Note: the PDK is modified. The flow below ran on IHP SG13G2 with a modified .lib file, in which the cells' delays, pin capacitances and power were randomly rescaled. The results are therefore not those of the original IHP SG13G2. The other PDK files (.lef, .gds, wire RC) are unchanged.

## src/rtl/cmd_pkg.sv

```systemverilog
// Shared types and opcode constants for the SPI command front-end.
package cmd_pkg;

  typedef enum logic [2:0] {
    IDLE,
    OPC,
    LEN,
    PAYLOAD,
    CHK,
    DISPATCH,
    DISCARD
  } state_t;

  localparam logic [7:0] CMD_NOP       = 8'd0;
  localparam logic [7:0] CMD_ENQUEUE   = 8'd1;
  localparam logic [7:0] CMD_SPRITE_WR = 8'd2;
  localparam logic [7:0] CMD_CLEAR     = 8'd3;

  localparam int DEF_PAYLOAD_BYTES = 6;

endpackage

```

## src/rtl/spi_cmd_dispatch_payload_packer.sv

```systemverilog
// Payload byte-lane register with write counter.
module payload_packer #(
  parameter int BYTES = 6,
  parameter int CW    = 3
) (
  input  logic             clk,
  input  logic             rst,
  input  logic             clr,
  input  logic             wr,
  input  logic [CW-1:0]    idx,
  input  logic [7:0]       din,
  output logic [BYTES*8-1:0] data,
  output logic [CW-1:0]    cnt
);

  always_ff @(posedge clk) begin
    if (rst || clr) begin
      data <= '0;
      cnt  <= '0;
    end else if (wr) begin
      cnt <= cnt + CW'(1);
      for (int i = 0; i < BYTES; i++) begin
        if (idx == CW'(i))
          data[i*8 +: 8] <= din;
      end
    end
  end

endmodule

```

## src/rtl/spi_cmd_dispatch.sv

```systemverilog
// SPI command frame decoder/dispatcher: opcode, length, payload -> channel.
// Optional trailing XOR checksum byte when CMD_CHECKSUM_EN is defined.
module spi_cmd_dispatch
  import cmd_pkg::*;
#(
  parameter int NUM_CMDS      = 4,
  parameter int PAYLOAD_BYTES = DEF_PAYLOAD_BYTES,
  parameter int CNT_W         = 8
) (
  input  logic                                 sys_clock,
  input  logic                                 rst,
  input  logic                                 frame_start,
  input  logic                                 frame_end,
  input  logic                                 byte_valid,
  input  logic [7:0]                           byte_data,
  output logic [NUM_CMDS-1:0]                  out_valid,
  input  logic [NUM_CMDS-1:0]                  out_ready,
  output logic [PAYLOAD_BYTES*8-1:0]           out_data,
  output logic [$clog2(PAYLOAD_BYTES+1)-1:0]   out_len,
  output logic [7:0]                           last_cmd,
  output logic                                 err_unknown,
  output logic                                 err_short,
`ifdef CMD_CHECKSUM_EN
  output logic                                 err_csum,
`endif
  output logic [CNT_W-1:0]                     drop_count,
  output logic                                 busy
);

  localparam int LEN_W = $clog2(PAYLOAD_BYTES+1);
  localparam int OPC_W = (NUM_CMDS > 1) ? $clog2(NUM_CMDS) : 1;
  localparam logic [7:0] NCMD8 = 8'(NUM_CMDS);
  localparam logic [7:0] PMAX8 = 8'(PAYLOAD_BYTES);
`ifdef CMD_CHECKSUM_EN
  localparam state_t DATA_DONE = CHK;
`else
  localparam state_t DATA_DONE = DISPATCH;
`endif

  state_t             state, nstate;
  logic [OPC_W-1:0]   opc_q;
  logic [LEN_W-1:0]   len_q;
  logic [LEN_W-1:0]   pk_cnt;
  logic               lat_opc, lat_len, pk_wr, pk_clr;
  logic               set_unk, set_short, drop_inc;
`ifdef CMD_CHECKSUM_EN
  logic               set_csum;
  logic [7:0]         csum_q;
`endif

  payload_packer #(
    .BYTES (PAYLOAD_BYTES),
    .CW    (LEN_W)
  ) u_packer (
    .clk  (sys_clock),
    .rst  (rst),
    .clr  (pk_clr),
    .wr   (pk_wr),
    .idx  (pk_cnt),
    .din  (byte_data),
    .data (out_data),
    .cnt  (pk_cnt)
  );

  always_comb begin
    nstate    = state;
    lat_opc   = 1'b0;
    lat_len   = 1'b0;
    pk_wr     = 1'b0;
    pk_clr    = 1'b0;
    set_unk   = 1'b0;
    set_short = 1'b0;
    drop_inc  = 1'b0;
`ifdef CMD_CHECKSUM_EN
    set_csum  = 1'b0;
`endif
    unique case (state)
      IDLE: begin
        if (frame_start) begin
          nstate = OPC;
          pk_clr = 1'b1;
        end
      end
      OPC: begin
        if (byte_valid) begin
          lat_opc = 1'b1;
          if (byte_data < NCMD8) begin
            nstate = LEN;
          end else begin
            set_unk  = 1'b1;
            drop_inc = 1'b1;
            nstate   = DISCARD;
          end
        end
      end
      LEN: begin
        if (byte_valid) begin
          if (byte_data > PMAX8) begin
            set_unk  = 1'b1;
            drop_inc = 1'b1;
            nstate   = DISCARD;
          end else begin
            lat_len = 1'b1;
            nstate  = (byte_data == 8'd0) ? DATA_DONE : PAYLOAD;
          end
        end
      end
      PAYLOAD: begin
        if (byte_valid) begin
          pk_wr = 1'b1;
          if (pk_cnt == len_q - LEN_W'(1))
            nstate = DATA_DONE;
        end
      end
`ifdef CMD_CHECKSUM_EN
      CHK: begin
        if (byte_valid) begin
          if (byte_data == csum_q) begin
            nstate = DISPATCH;
          end else begin
            set_csum = 1'b1;
            drop_inc = 1'b1;
            nstate   = IDLE;
          end
        end
      end
`endif
      DISPATCH: begin
        if (byte_valid)
          drop_inc = 1'b1;
        if (out_ready[opc_q])
          nstate = IDLE;
      end
      DISCARD: ;
      default: nstate = IDLE;
    endcase

    // frame_end judged against the state after this cycle's byte
    if (frame_end && state != IDLE) begin
      if (nstate inside {OPC, LEN, PAYLOAD, CHK}) begin
        set_short = 1'b1;
        drop_inc  = 1'b1;
        nstate    = IDLE;
      end else if (nstate == DISCARD) begin
        nstate = IDLE;
      end
    end

    if (frame_start && state != IDLE && state != DISPATCH) begin
      nstate    = OPC;
      pk_clr    = 1'b1;
      pk_wr     = 1'b0;
      lat_opc   = 1'b0;
      lat_len   = 1'b0;
      set_unk   = 1'b0;
      set_short = 1'b1;
      drop_inc  = 1'b1;
`ifdef CMD_CHECKSUM_EN
      set_csum  = 1'b0;
`endif
    end
  end

  always_ff @(posedge sys_clock) begin
    if (rst) begin
      state       <= IDLE;
      opc_q       <= '0;
      len_q       <= '0;
      last_cmd    <= '0;
      err_unknown <= 1'b0;
      err_short   <= 1'b0;
      drop_count  <= '0;
    end else begin
      state <= nstate;
      if (lat_opc) begin
        last_cmd <= byte_data;
        opc_q    <= byte_data[OPC_W-1:0];
      end
      if (lat_len)
        len_q <= byte_data[LEN_W-1:0];
      if (set_unk)
        err_unknown <= 1'b1;
      if (set_short)
        err_short <= 1'b1;
      if (drop_inc && drop_count != '1)
        drop_count <= drop_count + CNT_W'(1);
    end
  end

`ifdef CMD_CHECKSUM_EN
  always_ff @(posedge sys_clock) begin
    if (rst) begin
      csum_q   <= '0;
      err_csum <= 1'b0;
    end else begin
      if (pk_clr)
        csum_q <= '0;
      else if (lat_opc || lat_len || pk_wr)
        csum_q <= csum_q ^ byte_data;
      if (set_csum)
        err_csum <= 1'b1;
    end
  end
`endif

  assign out_valid = (state == DISPATCH) ? (NUM_CMDS'(1) << opc_q) : '0;
  assign out_len   = len_q;
  assign busy      = (state != IDLE);

endmodule

```

## config.mk

```make
export PLATFORM = ihp-sg13g2
export DESIGN_NAME = spi_cmd_dispatch
export DESIGN_NICKNAME = d
export VERILOG_FILES = /design/src/rtl/cmd_pkg.sv /design/src/rtl/spi_cmd_dispatch_payload_packer.sv /design/src/rtl/spi_cmd_dispatch.sv
export SDC_FILE = /design/constraint.sdc
export NUM_CORES = 1
export LEC_CHECK = 0
export ABC_AREA = 1
export BUFFER_PORTS_ARGS = -buffer_cell sg13g2_buf_4
export CORE_MARGIN = 24
export CORE_UTILIZATION = 50
export CTS_BUF_LIST = sg13g2_buf_8
export DETAILED_ROUTE_END_ITERATION = 12
export LIB_FILES = /design/modified/sg13g2_stdcell_typ_1p20V_25C.lib
export PLACE_DENSITY = 0.81
export SYNTH_ARGS = -nofsm -noshare
export SYNTH_HDL_FRONTEND = slang
export SYNTH_SLANG_ARGS = --single-unit
export TNS_END_PERCENT = 5
```

## constraint.sdc

```tcl
create_clock -name sys_clock -period 2.2 [get_ports sys_clock]
set_clock_uncertainty 0.15 [all_clocks]
set_input_delay 0.11 -clock sys_clock [delete_from_list [all_inputs] [get_ports sys_clock]]
set_output_delay 0.11 -clock sys_clock [all_outputs]
set_load 0.01 [all_outputs]
```

## ihp-sg13g2_excerpts/config.mk

```make
# From ihp-sg13g2/config.mk (excerpt)
# The design's config.mk overrides what is set with ?=.
export DONT_USE_CELLS += \
sg13g2_lgcp_1 \
sg13g2_sighold \
sg13g2_slgcp_1 \
sg13g2_dfrbp_2
export MIN_ROUTING_LAYER    ?= Metal2
export MAX_ROUTING_LAYER    ?= Metal5
```

## ihp-sg13g2_excerpts/tech.lef

```lef
# From ihp-sg13g2/lef/sg13g2_tech.lef (excerpt)
LAYER Metal2
  TYPE ROUTING ;
  DIRECTION VERTICAL ;
  PITCH 0.48 ;
  WIDTH 0.20 ;
END Metal2
LAYER Metal3
  TYPE ROUTING ;
  DIRECTION HORIZONTAL ;
  PITCH 0.42 ;
  WIDTH 0.20 ;
END Metal3
LAYER Metal4
  TYPE ROUTING ;
  DIRECTION VERTICAL ;
  PITCH 0.48 ;
  WIDTH 0.20 ;
END Metal4
LAYER Metal5
  TYPE ROUTING ;
  DIRECTION HORIZONTAL ;
  PITCH 0.42 ;
  WIDTH 0.20 ;
END Metal5
# From ihp-sg13g2/lef/sg13g2_stdcell.lef (excerpt)
SITE CoreSite
  CLASS CORE ;
  SIZE 0.48 BY 3.78 ;
END CoreSite
```

## ihp-sg13g2_excerpts/setRC.tcl

```tcl
# From ihp-sg13g2/setRC.tcl (excerpt)
# kohm/um and pF/um, for estimates until the routed wires are extracted.
set_layer_rc -layer Metal2 -resistance 2.53519E-03 -capacitance 1.69121E-04
set_layer_rc -layer Metal3 -resistance 1.54329E-03 -capacitance 1.82832E-04
set_layer_rc -layer Metal4 -resistance 6.31424E-04 -capacitance 1.66454E-04
set_layer_rc -layer Metal5 -resistance 6.84051E-04 -capacitance 8.57431E-05
set_wire_rc -signal -resistance 2.07259E-03 -capacitance 1.73072E-04
set_wire_rc -clock -resistance 2.48603E-03 -capacitance 1.44812E-04
```

## ihp-sg13g2_excerpts/modified/cells.lib

```liberty
/* Modified .lib (not the original IHP SG13G2 values) */
/* An excerpt, not the whole library; the values are the modified ones that the flow read. It holds,
   for a selection of cell families, the type with the most total area after synthesis. Some cells
   of the worst setup path after layout are included. Some of that path's arcs have their delay
   table, with only the index points near the path's slews and loads. The other tables are samples,
   cut to their first index points. Everything else is left out. */
/* /design/modified/sg13g2_stdcell_typ_1p20V_25C.lib (modified) */
library (sg13g2_stdcell_typ_1p20V_25C) {
  delay_model : table_lookup;
  capacitive_load_unit (1,pf);
  leakage_power_unit : "1pW";
  time_unit : "1ns";
  voltage_unit : "1V";
  nom_voltage : 1.2;
  power_lut_template (POWER_7x7ds1) {
    variable_1 : input_transition_time;
    variable_2 : total_output_net_capacitance;
  }
  lu_table_template (TIMING_DELAY_7x7ds1) {
    variable_1 : input_net_transition;
    variable_2 : total_output_net_capacitance;
  }
  power_lut_template (passive_POWER_7x1ds1) {
    variable_1 : input_transition_time;
  }
  cell (sg13g2_a21oi_1) {
    area : 9.072;
    cell_leakage_power : 135.083;
    pin (Y) {
      direction : "output";
      function : "!((A1*A2)+B1)";
      timing () {
        related_pin : "A1";
        timing_sense : negative_unate;
        timing_type : combinational;
        cell_fall (TIMING_DELAY_7x7ds1) {
          index_1 ("0.0186, 0.0966");
          index_2 ("0.001, 0.0234");
          values ( \
            "0.0244821, 0.0832517", \
            "0.0425522, 0.109298" \
          );
        }
      }
      internal_power () {
        related_pin : "B1";
        rise_power (POWER_7x7ds1) {
          index_1 ("0.0186, 0.0966, 0.174");
          index_2 ("0.001, 0.0234, 0.039");
          values ( \
            "0.00220478, 0.00264468, 0.0026041", \
            "0.00214634, 0.00240001, 0.00244723", \
            "0.00229774, 0.00232475, 0.00238325" \
          );
        }
      }
    }
    pin (A1) {
      direction : "input";
      capacitance : 0.00340573;
    }
    pin (A2) {
      direction : "input";
      capacitance : 0.00344592;
    }
    pin (B1) {
      direction : "input";
      capacitance : 0.00325247;
    }
  }
  cell (sg13g2_and3_1) {
    area : 12.7008;
    cell_leakage_power : 127.596;
    pin (X) {
      direction : "output";
      function : "(A*B*C)";
      timing () {
        related_pin : "A";
        timing_sense : positive_unate;
        timing_type : combinational;
        cell_rise (TIMING_DELAY_7x7ds1) {
          index_1 ("0.0186, 0.0966");
          index_2 ("0.001, 0.0234, 0.039");
          values ( \
            "0.0890014, 0.163853, 0.207376", \
            "0.120483, 0.19584, 0.239648" \
          );
        }
      }
    }
    pin (A) {
      direction : "input";
      capacitance : 0.00327108;
    }
    pin (B) {
      direction : "input";
      capacitance : 0.00324359;
    }
    pin (C) {
      direction : "input";
      capacitance : 0.003254;
    }
  }
  cell (sg13g2_buf_2) {
    area : 9.072;
    cell_leakage_power : 234.193;
    pin (X) {
      direction : "output";
      function : "A";
    }
    pin (A) {
      direction : "input";
      capacitance : 0.00385031;
    }
  }
  cell (sg13g2_dfrbpq_1) {
    area : 48.9888;
    cell_leakage_power : 704.512;
    pin (Q) {
      direction : "output";
      function : "IQ";
      timing () {
        related_pin : "CLK";
        timing_sense : non_unate;
        timing_type : rising_edge;
        cell_rise (TIMING_DELAY_7x7ds1) {
          index_1 ("0.0186, 0.0966");
          index_2 ("0.001, 0.0234");
          values ( \
            "0.106292, 0.150658", \
            "0.13184, 0.176597" \
          );
        }
      }
    }
    pin (CLK) {
      direction : "input";
      capacitance : 0.00301895;
      internal_power () {
        rise_power (passive_POWER_7x1ds1) {
          index_1 ("0.0186, 0.0966, 0.174");
          values ( \
            "0.00762229, 0.00735574, 0.00737396" \
          );
        }
      }
    }
    pin (D) {
      direction : "input";
      capacitance : 0.00154739;
    }
    pin (RESET_B) {
      direction : "input";
      capacitance : 0.00554446;
    }
    ff (IQ,IQN) {
      clear : "RESET_B'";
      clocked_on : "CLK";
      next_state : "D";
    }
  }
  cell (sg13g2_dlygate4sd3_1) {
    area : 16.3296;
    pin (X) {
      direction : "output";
      function : "A";
      timing () {
        related_pin : "A";
        timing_sense : positive_unate;
        timing_type : combinational;
        cell_fall (TIMING_DELAY_7x7ds1) {
          index_1 ("0.0186, 0.0966");
          index_2 ("0.001, 0.0234, 0.039");
          values ( \
            "0.362519, 0.441423, 0.481291", \
            "0.406096, 0.484975, 0.524321" \
          );
        }
      }
    }
    pin (A) {
      direction : "input";
      capacitance : 0.00220757;
    }
  }
  cell (sg13g2_inv_1) {
    area : 5.4432;
    cell_leakage_power : 83.1642;
    pin (Y) {
      direction : "output";
      function : "!(A)";
      timing () {
        related_pin : "A";
        timing_sense : negative_unate;
        timing_type : combinational;
        cell_rise (TIMING_DELAY_7x7ds1) {
          index_1 ("0.0186, 0.0966, 0.174");
          index_2 ("0.001, 0.0234, 0.039");
          values ( \
            "0.0222099, 0.0916887, 0.138388", \
            "0.0430201, 0.137569, 0.186129", \
            "0.053416, 0.173912, 0.228136" \
          );
        }
      }
    }
    pin (A) {
      direction : "input";
      capacitance : 0.00301082;
    }
  }
  cell (sg13g2_nand2_1) {
    area : 7.2576;
    cell_leakage_power : 136.493;
    pin (Y) {
      direction : "output";
      function : "!(A*B)";
    }
    pin (A) {
      direction : "input";
      capacitance : 0.00277049;
    }
    pin (B) {
      direction : "input";
      capacitance : 0.002859;
    }
  }
  cell (sg13g2_nand4_1) {
    area : 10.8864;
    pin (Y) {
      direction : "output";
      function : "!(A*B*C*D)";
      timing () {
        related_pin : "A";
        timing_sense : negative_unate;
        timing_type : combinational;
        cell_fall (TIMING_DELAY_7x7ds1) {
          index_1 ("0.0186, 0.0966");
          index_2 ("0.001, 0.0234");
          values ( \
            "0.0399995, 0.165347", \
            "0.0582987, 0.188651" \
          );
        }
      }
    }
    pin (A) {
      direction : "input";
      capacitance : 0.00275619;
    }
    pin (B) {
      direction : "input";
      capacitance : 0.00288993;
    }
    pin (C) {
      direction : "input";
      capacitance : 0.00290791;
    }
    pin (D) {
      direction : "input";
      capacitance : 0.00287937;
    }
  }
  cell (sg13g2_nor2_1) {
    area : 7.2576;
    cell_leakage_power : 109.459;
    pin (Y) {
      direction : "output";
      function : "!(A+B)";
      timing () {
        related_pin : "A";
        timing_sense : negative_unate;
        timing_type : combinational;
        cell_rise (TIMING_DELAY_7x7ds1) {
          index_1 ("0.0186, 0.0966");
          index_2 ("0.001, 0.0234, 0.039");
          values ( \
            "0.0474011, 0.195396, 0.296846", \
            "0.07414, 0.230565, 0.332357" \
          );
        }
      }
    }
    pin (A) {
      direction : "input";
      capacitance : 0.00307109;
    }
    pin (B) {
      direction : "input";
      capacitance : 0.00294825;
    }
  }
  cell (sg13g2_o21ai_1) {
    area : 9.072;
    cell_leakage_power : 101.312;
    pin (Y) {
      direction : "output";
      function : "!((A1+A2)*B1)";
      timing () {
        related_pin : "A1";
        timing_sense : negative_unate;
        timing_type : combinational;
        cell_rise (TIMING_DELAY_7x7ds1) {
          index_1 ("0.0186, 0.0966, 0.174");
          index_2 ("0.001, 0.0234");
          values ( \
            "0.0414417, 0.138649", \
            "0.0591159, 0.15874", \
            "0.0706081, 0.175934" \
          );
        }
      }
      internal_power () {
        related_pin : "B1";
        rise_power (POWER_7x7ds1) {
          index_1 ("0.0186, 0.0966, 0.174");
          index_2 ("0.001, 0.0234, 0.039");
          values ( \
            "0.00110473, 0.00143974, 0.00143476", \
            "0.00100468, 0.00128577, 0.00131119", \
            "0.00110141, 0.00119141, 0.00128036" \
          );
        }
      }
    }
    pin (A1) {
      direction : "input";
      capacitance : 0.00428187;
    }
    pin (A2) {
      direction : "input";
      capacitance : 0.00424256;
    }
    pin (B1) {
      direction : "input";
      capacitance : 0.00407623;
    }
  }
  cell (sg13g2_tiehi) {
    area : 7.2576;
    cell_leakage_power : 75.4859;
    pin (L_HI) {
      direction : "output";
      function : "1";
    }
  }
  cell (sg13g2_xnor2_1) {
    area : 14.5152;
    cell_leakage_power : 253.197;
    pin (Y) {
      direction : "output";
      function : "!(A^B)";
      timing () {
        related_pin : "A";
        timing_sense : non_unate;
        timing_type : combinational;
        cell_rise (TIMING_DELAY_7x7ds1) {
          index_1 ("0.0186, 0.0966");
          index_2 ("0.001, 0.0234, 0.039");
          values ( \
            "0.0369893, 0.126762, 0.187916", \
            "0.0557177, 0.148636, 0.210038" \
          );
        }
      }
    }
    pin (A) {
      direction : "input";
      capacitance : 0.00550935;
    }
    pin (B) {
      direction : "input";
      capacitance : 0.00498654;
    }
  }
}
```

# results with the modified .lib
# [Use of the excerpt's cells after synthesis]
[synth_cell_usage] cell="dfrbpq_1" n=75 total_area_um2=3674.2
[synth_cell_usage] cell="a21oi_1" n=75 total_area_um2=680.4
[synth_cell_usage] cell="o21ai_1" n=64 total_area_um2=580.6
[synth_cell_usage] cell="inv_1" n=75 total_area_um2=408.2
[synth_cell_usage] cell="nand2_1" n=36 total_area_um2=261.3
[synth_cell_usage] cell="nor2_1" n=11 total_area_um2=79.8
[synth_cell_usage] cell="buf_2" n=8 total_area_um2=72.6
[synth_cell_usage] cell="xnor2_1" n=5 total_area_um2=72.6
[synth_cell_usage] cell="nand4_1" n=5 total_area_um2=54.4
[synth_cell_usage] cell="and3_1" n=1 total_area_um2=12.7
[synth_cell_usage] cell="tiehi" n=1 total_area_um2=7.3
[synth_cell_usage] cell="other types (15)" n=73 total_area_um2=754.8
[synth_cell_usage] cell="all cells" n=429 total_area_um2=6658.8

# [Worst setup path after layout, arc by arc]
# Loads are pin plus wire capacitance. Wire resistance can move a delay away from a plain table lookup.
[layout_path_start] path_type="input to register" input_arrival_ns=0.1100
[layout_path_arcs] cell="dlygate4sd3_1" arc="A -> X" edge_in_out="fall -> fall" input_wire_delay_ns=0.0001 input_slew_ns=0.0002 output_load_pF=0.0074 arc_delay_ns=0.3746 t_out_ns=0.4847
[layout_path_arcs] cell="buf_4" arc="A -> X" edge_in_out="fall -> fall" input_wire_delay_ns=0.0001 input_slew_ns=0.0494 output_load_pF=0.0490 arc_delay_ns=0.1112 t_out_ns=0.5960
[layout_path_arcs] cell="inv_1" arc="A -> Y" edge_in_out="fall -> rise" input_wire_delay_ns=0.0004 input_slew_ns=0.0520 output_load_pF=0.0199 arc_delay_ns=0.0987 t_out_ns=0.6950
[layout_path_arcs] cell="nand3_1" arc="B -> Y" edge_in_out="rise -> fall" input_wire_delay_ns=0.0002 input_slew_ns=0.0994 output_load_pF=0.0071 arc_delay_ns=0.0836 t_out_ns=0.7788
[layout_path_arcs] cell="inv_1" arc="A -> Y" edge_in_out="fall -> rise" input_wire_delay_ns=0.0000 input_slew_ns=0.0611 output_load_pF=0.0045 arc_delay_ns=0.0467 t_out_ns=0.8255
[layout_path_arcs] cell="nand3_1" arc="A -> Y" edge_in_out="rise -> fall" input_wire_delay_ns=0.0000 input_slew_ns=0.0367 output_load_pF=0.0045 arc_delay_ns=0.0500 t_out_ns=0.8755
[layout_path_arcs] cell="nand2_1" arc="A -> Y" edge_in_out="fall -> rise" input_wire_delay_ns=0.0000 input_slew_ns=0.0494 output_load_pF=0.0035 arc_delay_ns=0.0275 t_out_ns=0.9030
[layout_path_arcs] cell="nand2_1" arc="A -> Y" edge_in_out="rise -> fall" input_wire_delay_ns=0.0000 input_slew_ns=0.0216 output_load_pF=0.0036 arc_delay_ns=0.0294 t_out_ns=0.9324
[layout_path_arcs] cell="inv_1" arc="A -> Y" edge_in_out="fall -> rise" input_wire_delay_ns=0.0000 input_slew_ns=0.0228 output_load_pF=0.0159 arc_delay_ns=0.0705 t_out_ns=1.0029
[layout_path_arcs] cell="nand4_1" arc="A -> Y" edge_in_out="rise -> fall" input_wire_delay_ns=0.0001 input_slew_ns=0.0765 output_load_pF=0.0122 arc_delay_ns=0.1181 t_out_ns=1.1211
[layout_path_arcs] cell="nand2_1" arc="A -> Y" edge_in_out="fall -> rise" input_wire_delay_ns=0.0001 input_slew_ns=0.1170 output_load_pF=0.0036 arc_delay_ns=0.0399 t_out_ns=1.1611
[layout_path_arcs] cell="nand2_1" arc="A -> Y" edge_in_out="rise -> fall" input_wire_delay_ns=0.0000 input_slew_ns=0.0304 output_load_pF=0.0057 arc_delay_ns=0.0378 t_out_ns=1.1989
[layout_path_arcs] cell="nand2_1" arc="A -> Y" edge_in_out="fall -> rise" input_wire_delay_ns=0.0001 input_slew_ns=0.0321 output_load_pF=0.0044 arc_delay_ns=0.0256 t_out_ns=1.2246
[layout_path_arcs] cell="nand2_1" arc="A -> Y" edge_in_out="rise -> fall" input_wire_delay_ns=0.0000 input_slew_ns=0.0227 output_load_pF=0.0129 arc_delay_ns=0.0573 t_out_ns=1.2820
[layout_path_arcs] cell="nand2_1" arc="A -> Y" edge_in_out="fall -> rise" input_wire_delay_ns=0.0001 input_slew_ns=0.0602 output_load_pF=0.0042 arc_delay_ns=0.0313 t_out_ns=1.3134
[layout_path_arcs] cell="a21oi_1" arc="A1 -> Y" edge_in_out="rise -> fall" input_wire_delay_ns=0.0000 input_slew_ns=0.0275 output_load_pF=0.0072 arc_delay_ns=0.0429 t_out_ns=1.3564
[layout_path_arcs] cell="dlygate4sd3_1" arc="A -> X" edge_in_out="fall -> fall" input_wire_delay_ns=0.0001 input_slew_ns=0.0405 output_load_pF=0.0063 arc_delay_ns=0.3936 t_out_ns=1.7500
[layout_path_end] arrival_time_ns=1.7501 t_required_ns=2.2306 setup_slack_ns=0.4805

# results with the modified .lib
==> results.txt <==
The flow ran to the end, but the final reports show violations. The checks that failed: max-fanout violations. Power spread over the standard cell area amounts to 313.6 mW/mm2. The worst setup slack before clock tree synthesis is 542.6 ps, and the number of global-route vias before repair is 3359.

The count of buffers added on input and output ports is 90. The most prevalent standard cell on the critical path was sg13g2_nand2_1. The number of max-slew violations in the final report is 0. Summed over all nets, wire length on Metal4 after detailed routing comes to 423 um. In the detailed route, the total length drawn on Metal3 is 6233 um. Across all layers, the routed design uses 3331 vias. The first global-routing pass estimated 22600 um of wire. The count of different cell masters after synthesis was 26; the number of nets with antenna violations after detailed routing was 0. For the buffer levels on the longest clock path, the log shows 2. The root cell of the clock tree is sg13g2_buf_8. In the routed design, unresolved DRC markers number 0. The run gives 0.5432 as the weighted congestion at the end of routability-driven global placement. In the final design database the tool counted 647 nets. The detailed router put a total of 7791 um of wire on Metal2. The detail-routed net length per standard cell is 22.82 um. Setup violations remaining at the end of the flow were counted as 0.

Uppermost metal layer occupied by signal nets: Metal4. The maximum number of pins on one net before global-route repair is 17, and the depth of the most critical reg-to-reg path is 15. Setup repair after global routing left no endpoint under its margin. In this run the critical register-to-register path is launched from state[1]. The maximum VDD drop is 3983 uV.

TritonCTS built the clock tree. Setup slack closes at 480.5 ps. In the post-synthesis netlist, the biggest area contributors are sg13g2_dfrbpq_1, sg13g2_a21oi_1, sg13g2_o21ai_1.

In this run the count of I/O pins placed on the die edge is 91. After clock tree synthesis, the clock-pin slew on the worst setup and hold paths is 30 ps. The reported leakage power is 372.5 nW. The clock period could shrink to 1719 ps. The slew at the pin with the worst max-slew slack is 299.8 ps, and the synthesized area divided by synthesized cell count is 15.52 um2. The final worst-path cycle share came out at 0.7816. STA puts the critical path data required time at 2230 ps. The tools report the number of antenna violations at the first check in global routing as 0. The master of the slowest instance on the critical path was sg13g2_dlygate4sd3_1. The worst hold path was traced through 2 stages. After detailed routing, the number of vias per cell comes to 5.262. The maximum clock frequency came out at 581.6 MHz.

Fill cells in the final layout number 578. For the global router's overall resource usage, the log shows 0.07654. The height of the die works out to 163.4 um. For this design, the sink count on the clock tree is 75. The total area inside the core boundary comes to 0.01263 mm2.

The number of warnings printed during yosys synthesis was 1; the register-to-register setup slack was 510 ps. The clock tree synthesis step divided the H-tree into 4 levels. The worst min-delay path class was flop to flop. In this run the critical register-to-register path is captured at u_packer.data[28]. The worst setup path is launched from a primary input. The biggest area contributor in the post-synthesis netlist is sg13g2_dfrbpq_1. The largest incremental delay on the critical path works out to 390 ps. The run gives 0.006659 mm2 as the area of the mapped netlist.

In this run, synthesis produced a sequential element count of 75. For the initial core utilization, the log shows 0.5273. The total overflow left after global routing is 0.

STA classifies the critical path endpoint as a flop. The fraction of final layout cells sized beyond drive strength 1 works out to 0.1943. Buffers inserted during clock tree synthesis total 17. The signal on the critical path passes through dlygate4sd3_1 -> buf_4 -> inv_1 -> nand3_1 -> inv_1 -> nand3_1 -> nand2_1 -> nand2_1 -> inv_1 -> nand4_1 -> nand2_1 -> nand2_1 -> nand2_1 -> nand2_1 -> nand2_1 -> a21oi_1 -> dlygate4sd3_1. Detailed placement HPWL: 11440 um. The run gives 14450 um as the total wirelength of the detailed-routed design. The flow inserted 0 tap cells. In this run the worst path has a maximum fanout of 6. In the synthesized netlist, the cells that appear most often are sg13g2_a21oi_1, sg13g2_dfrbpq_1, sg13g2_inv_1. The number of buffers and inverters on the critical path came out at 6.

The startpoint identified for the worst hold timing path is u_packer.data[42]. The path with the worst hold slack has its endpoint at u_packer.data[42]. The tightest slew margin relative to the limit is 0.8804, and the signed area change from the synthesized netlist to the final layout is 36.59%. For the detailed-routing iteration count for the pre-antenna-repair pass, the log shows 4. For the cell count after synthesis, the log shows 429. In the synthesized netlist the dominant register cell turns out to be sg13g2_dfrbpq_1.

The share of the synthesized area in the top cell type is 0.5518, and the worst-skew pair later-pin latency is 260 ps. The first routing iteration left 223 violations. The floorplan step set the die width to 163.4 um. The number of diodes is 0. The floorplan step defined a die boundary enclosing 0.02670 mm2. The count of final hold-check violations was 0. The logs give 0.5518 for the share of synthesized area occupied by flip-flops and latches and 598 for the instance count after placement with tap cells included.

Adding up every negative setup slack in the final design gives 0 ps. Start-to-end type of the worst setup path: primary input to flop. The row count is 29, and the worst endpoint data arrival time is 1750 ps. The category of cells accounting for the largest share of critical-path delay is buffers and inverters. Post-CTS setup-driven buffer insertion count: 0. The max capacitance violation total was 0. The max-fanout violation count came out at 1. For this run, the number of standard cells in the final layout without fillers is 633.
==> sequential cells by signal, indices dropped and copies added (netlist names) <==
register and cells:
u_packer.cnt 3, u_packer.data 48, state 3, last_cmd 8, err_short 1, out_len 3, err_unknown 1, drop_count 8
==> tightest hold or removal path: stages (launching register included) <==
cell	delay, ps
sg13g2_dfrbpq_1	120
sg13g2_inv_1	30
sg13g2_a21oi_1	30
==> power by group <==
part	total [mW]	internal, mW	switching [mW]
clock network	0.783	0.373	0.411
registers	1.42	1.36	0.0562
logic	0.652	0.194	0.458
==> worst max path at each step <==
stage / to / startpoint / cells after the start
after floorplan: u_packer.data[30] / state[0] / 14
after global placement: u_packer.data[28] / state[1] / 15
after detailed placement: u_packer.data[28] / state[1] / 15
after CTS: u_packer.data[28] / state[1] / 15
after global routing: u_packer.data[30] / state[1] / 15
final: state[0] / byte_data[4] / 17
==> cell type report <==
cell class              count  area, um2  share of cell area
clock buffers              17      401.0             0.04409
inverters                  83      484.4             0.05326
multi-input cells         251       2272              0.2498
clock inverters             5      27.22            0.002992
tie cells                  75      544.3             0.05984
flip-flops and latches     75       3674              0.4039
repair buffers            127       1693              0.1861
==> cell families after synthesis <==
logic type	share of synthesized area
AO/OA/AOI/OAI	0.1913
XOR/XNOR	0.01744
buffers and inverters	0.1060
flip-flops	0.5518
other	0.001090
AND/OR/NAND/NOR	0.1324
==> metrics by stage <==
stage	hold slack [ps]	power (mW)	cell area [um2]	util
after floorplan	42.69	1.840	7196	-
after global placement	41.63	2.028	8455	0.6695
after detailed placement	44.21	2.054	8455	0.6695
after CTS	51.42	2.865	9096	0.7203
after global routing	67.82	3.027	9096	0.7203
final	57.81	2.852	9096	0.7203
==> repair_timing <==
item | in CTS | in global routing
hold buffers | 13 | 0
hold endpoints to repair | 73 | 0
resized for setup | 0 | 0
==> cells in the final DEF (no fill, tap or decap), types with 7 or more instances in the layout <==
cell type / count
sg13g2_buf_8: 17
sg13g2_o21ai_1: 64
sg13g2_nor2_1: 11
sg13g2_inv_1: 80
sg13g2_nor3_1: 7
sg13g2_buf_1: 24
sg13g2_a21oi_1: 75
sg13g2_dfrbpq_1: 75
sg13g2_dlygate4sd3_1: 13
sg13g2_nand3_1: 26
sg13g2_nand2_1: 36
sg13g2_tiehi: 75
sg13g2_buf_4: 90
==> metal layers <==
| layer | global-route usage | vias up |
|---|---|---|
| Metal1 | - | 1794 |
| Metal2 | 0.1972 | 1446 |
| Metal3 | 0.1176 | 91 |
| Metal4 | 0 | 0 |
| Metal5 | 0 | - |
Power figures use the tool's default switching activity.
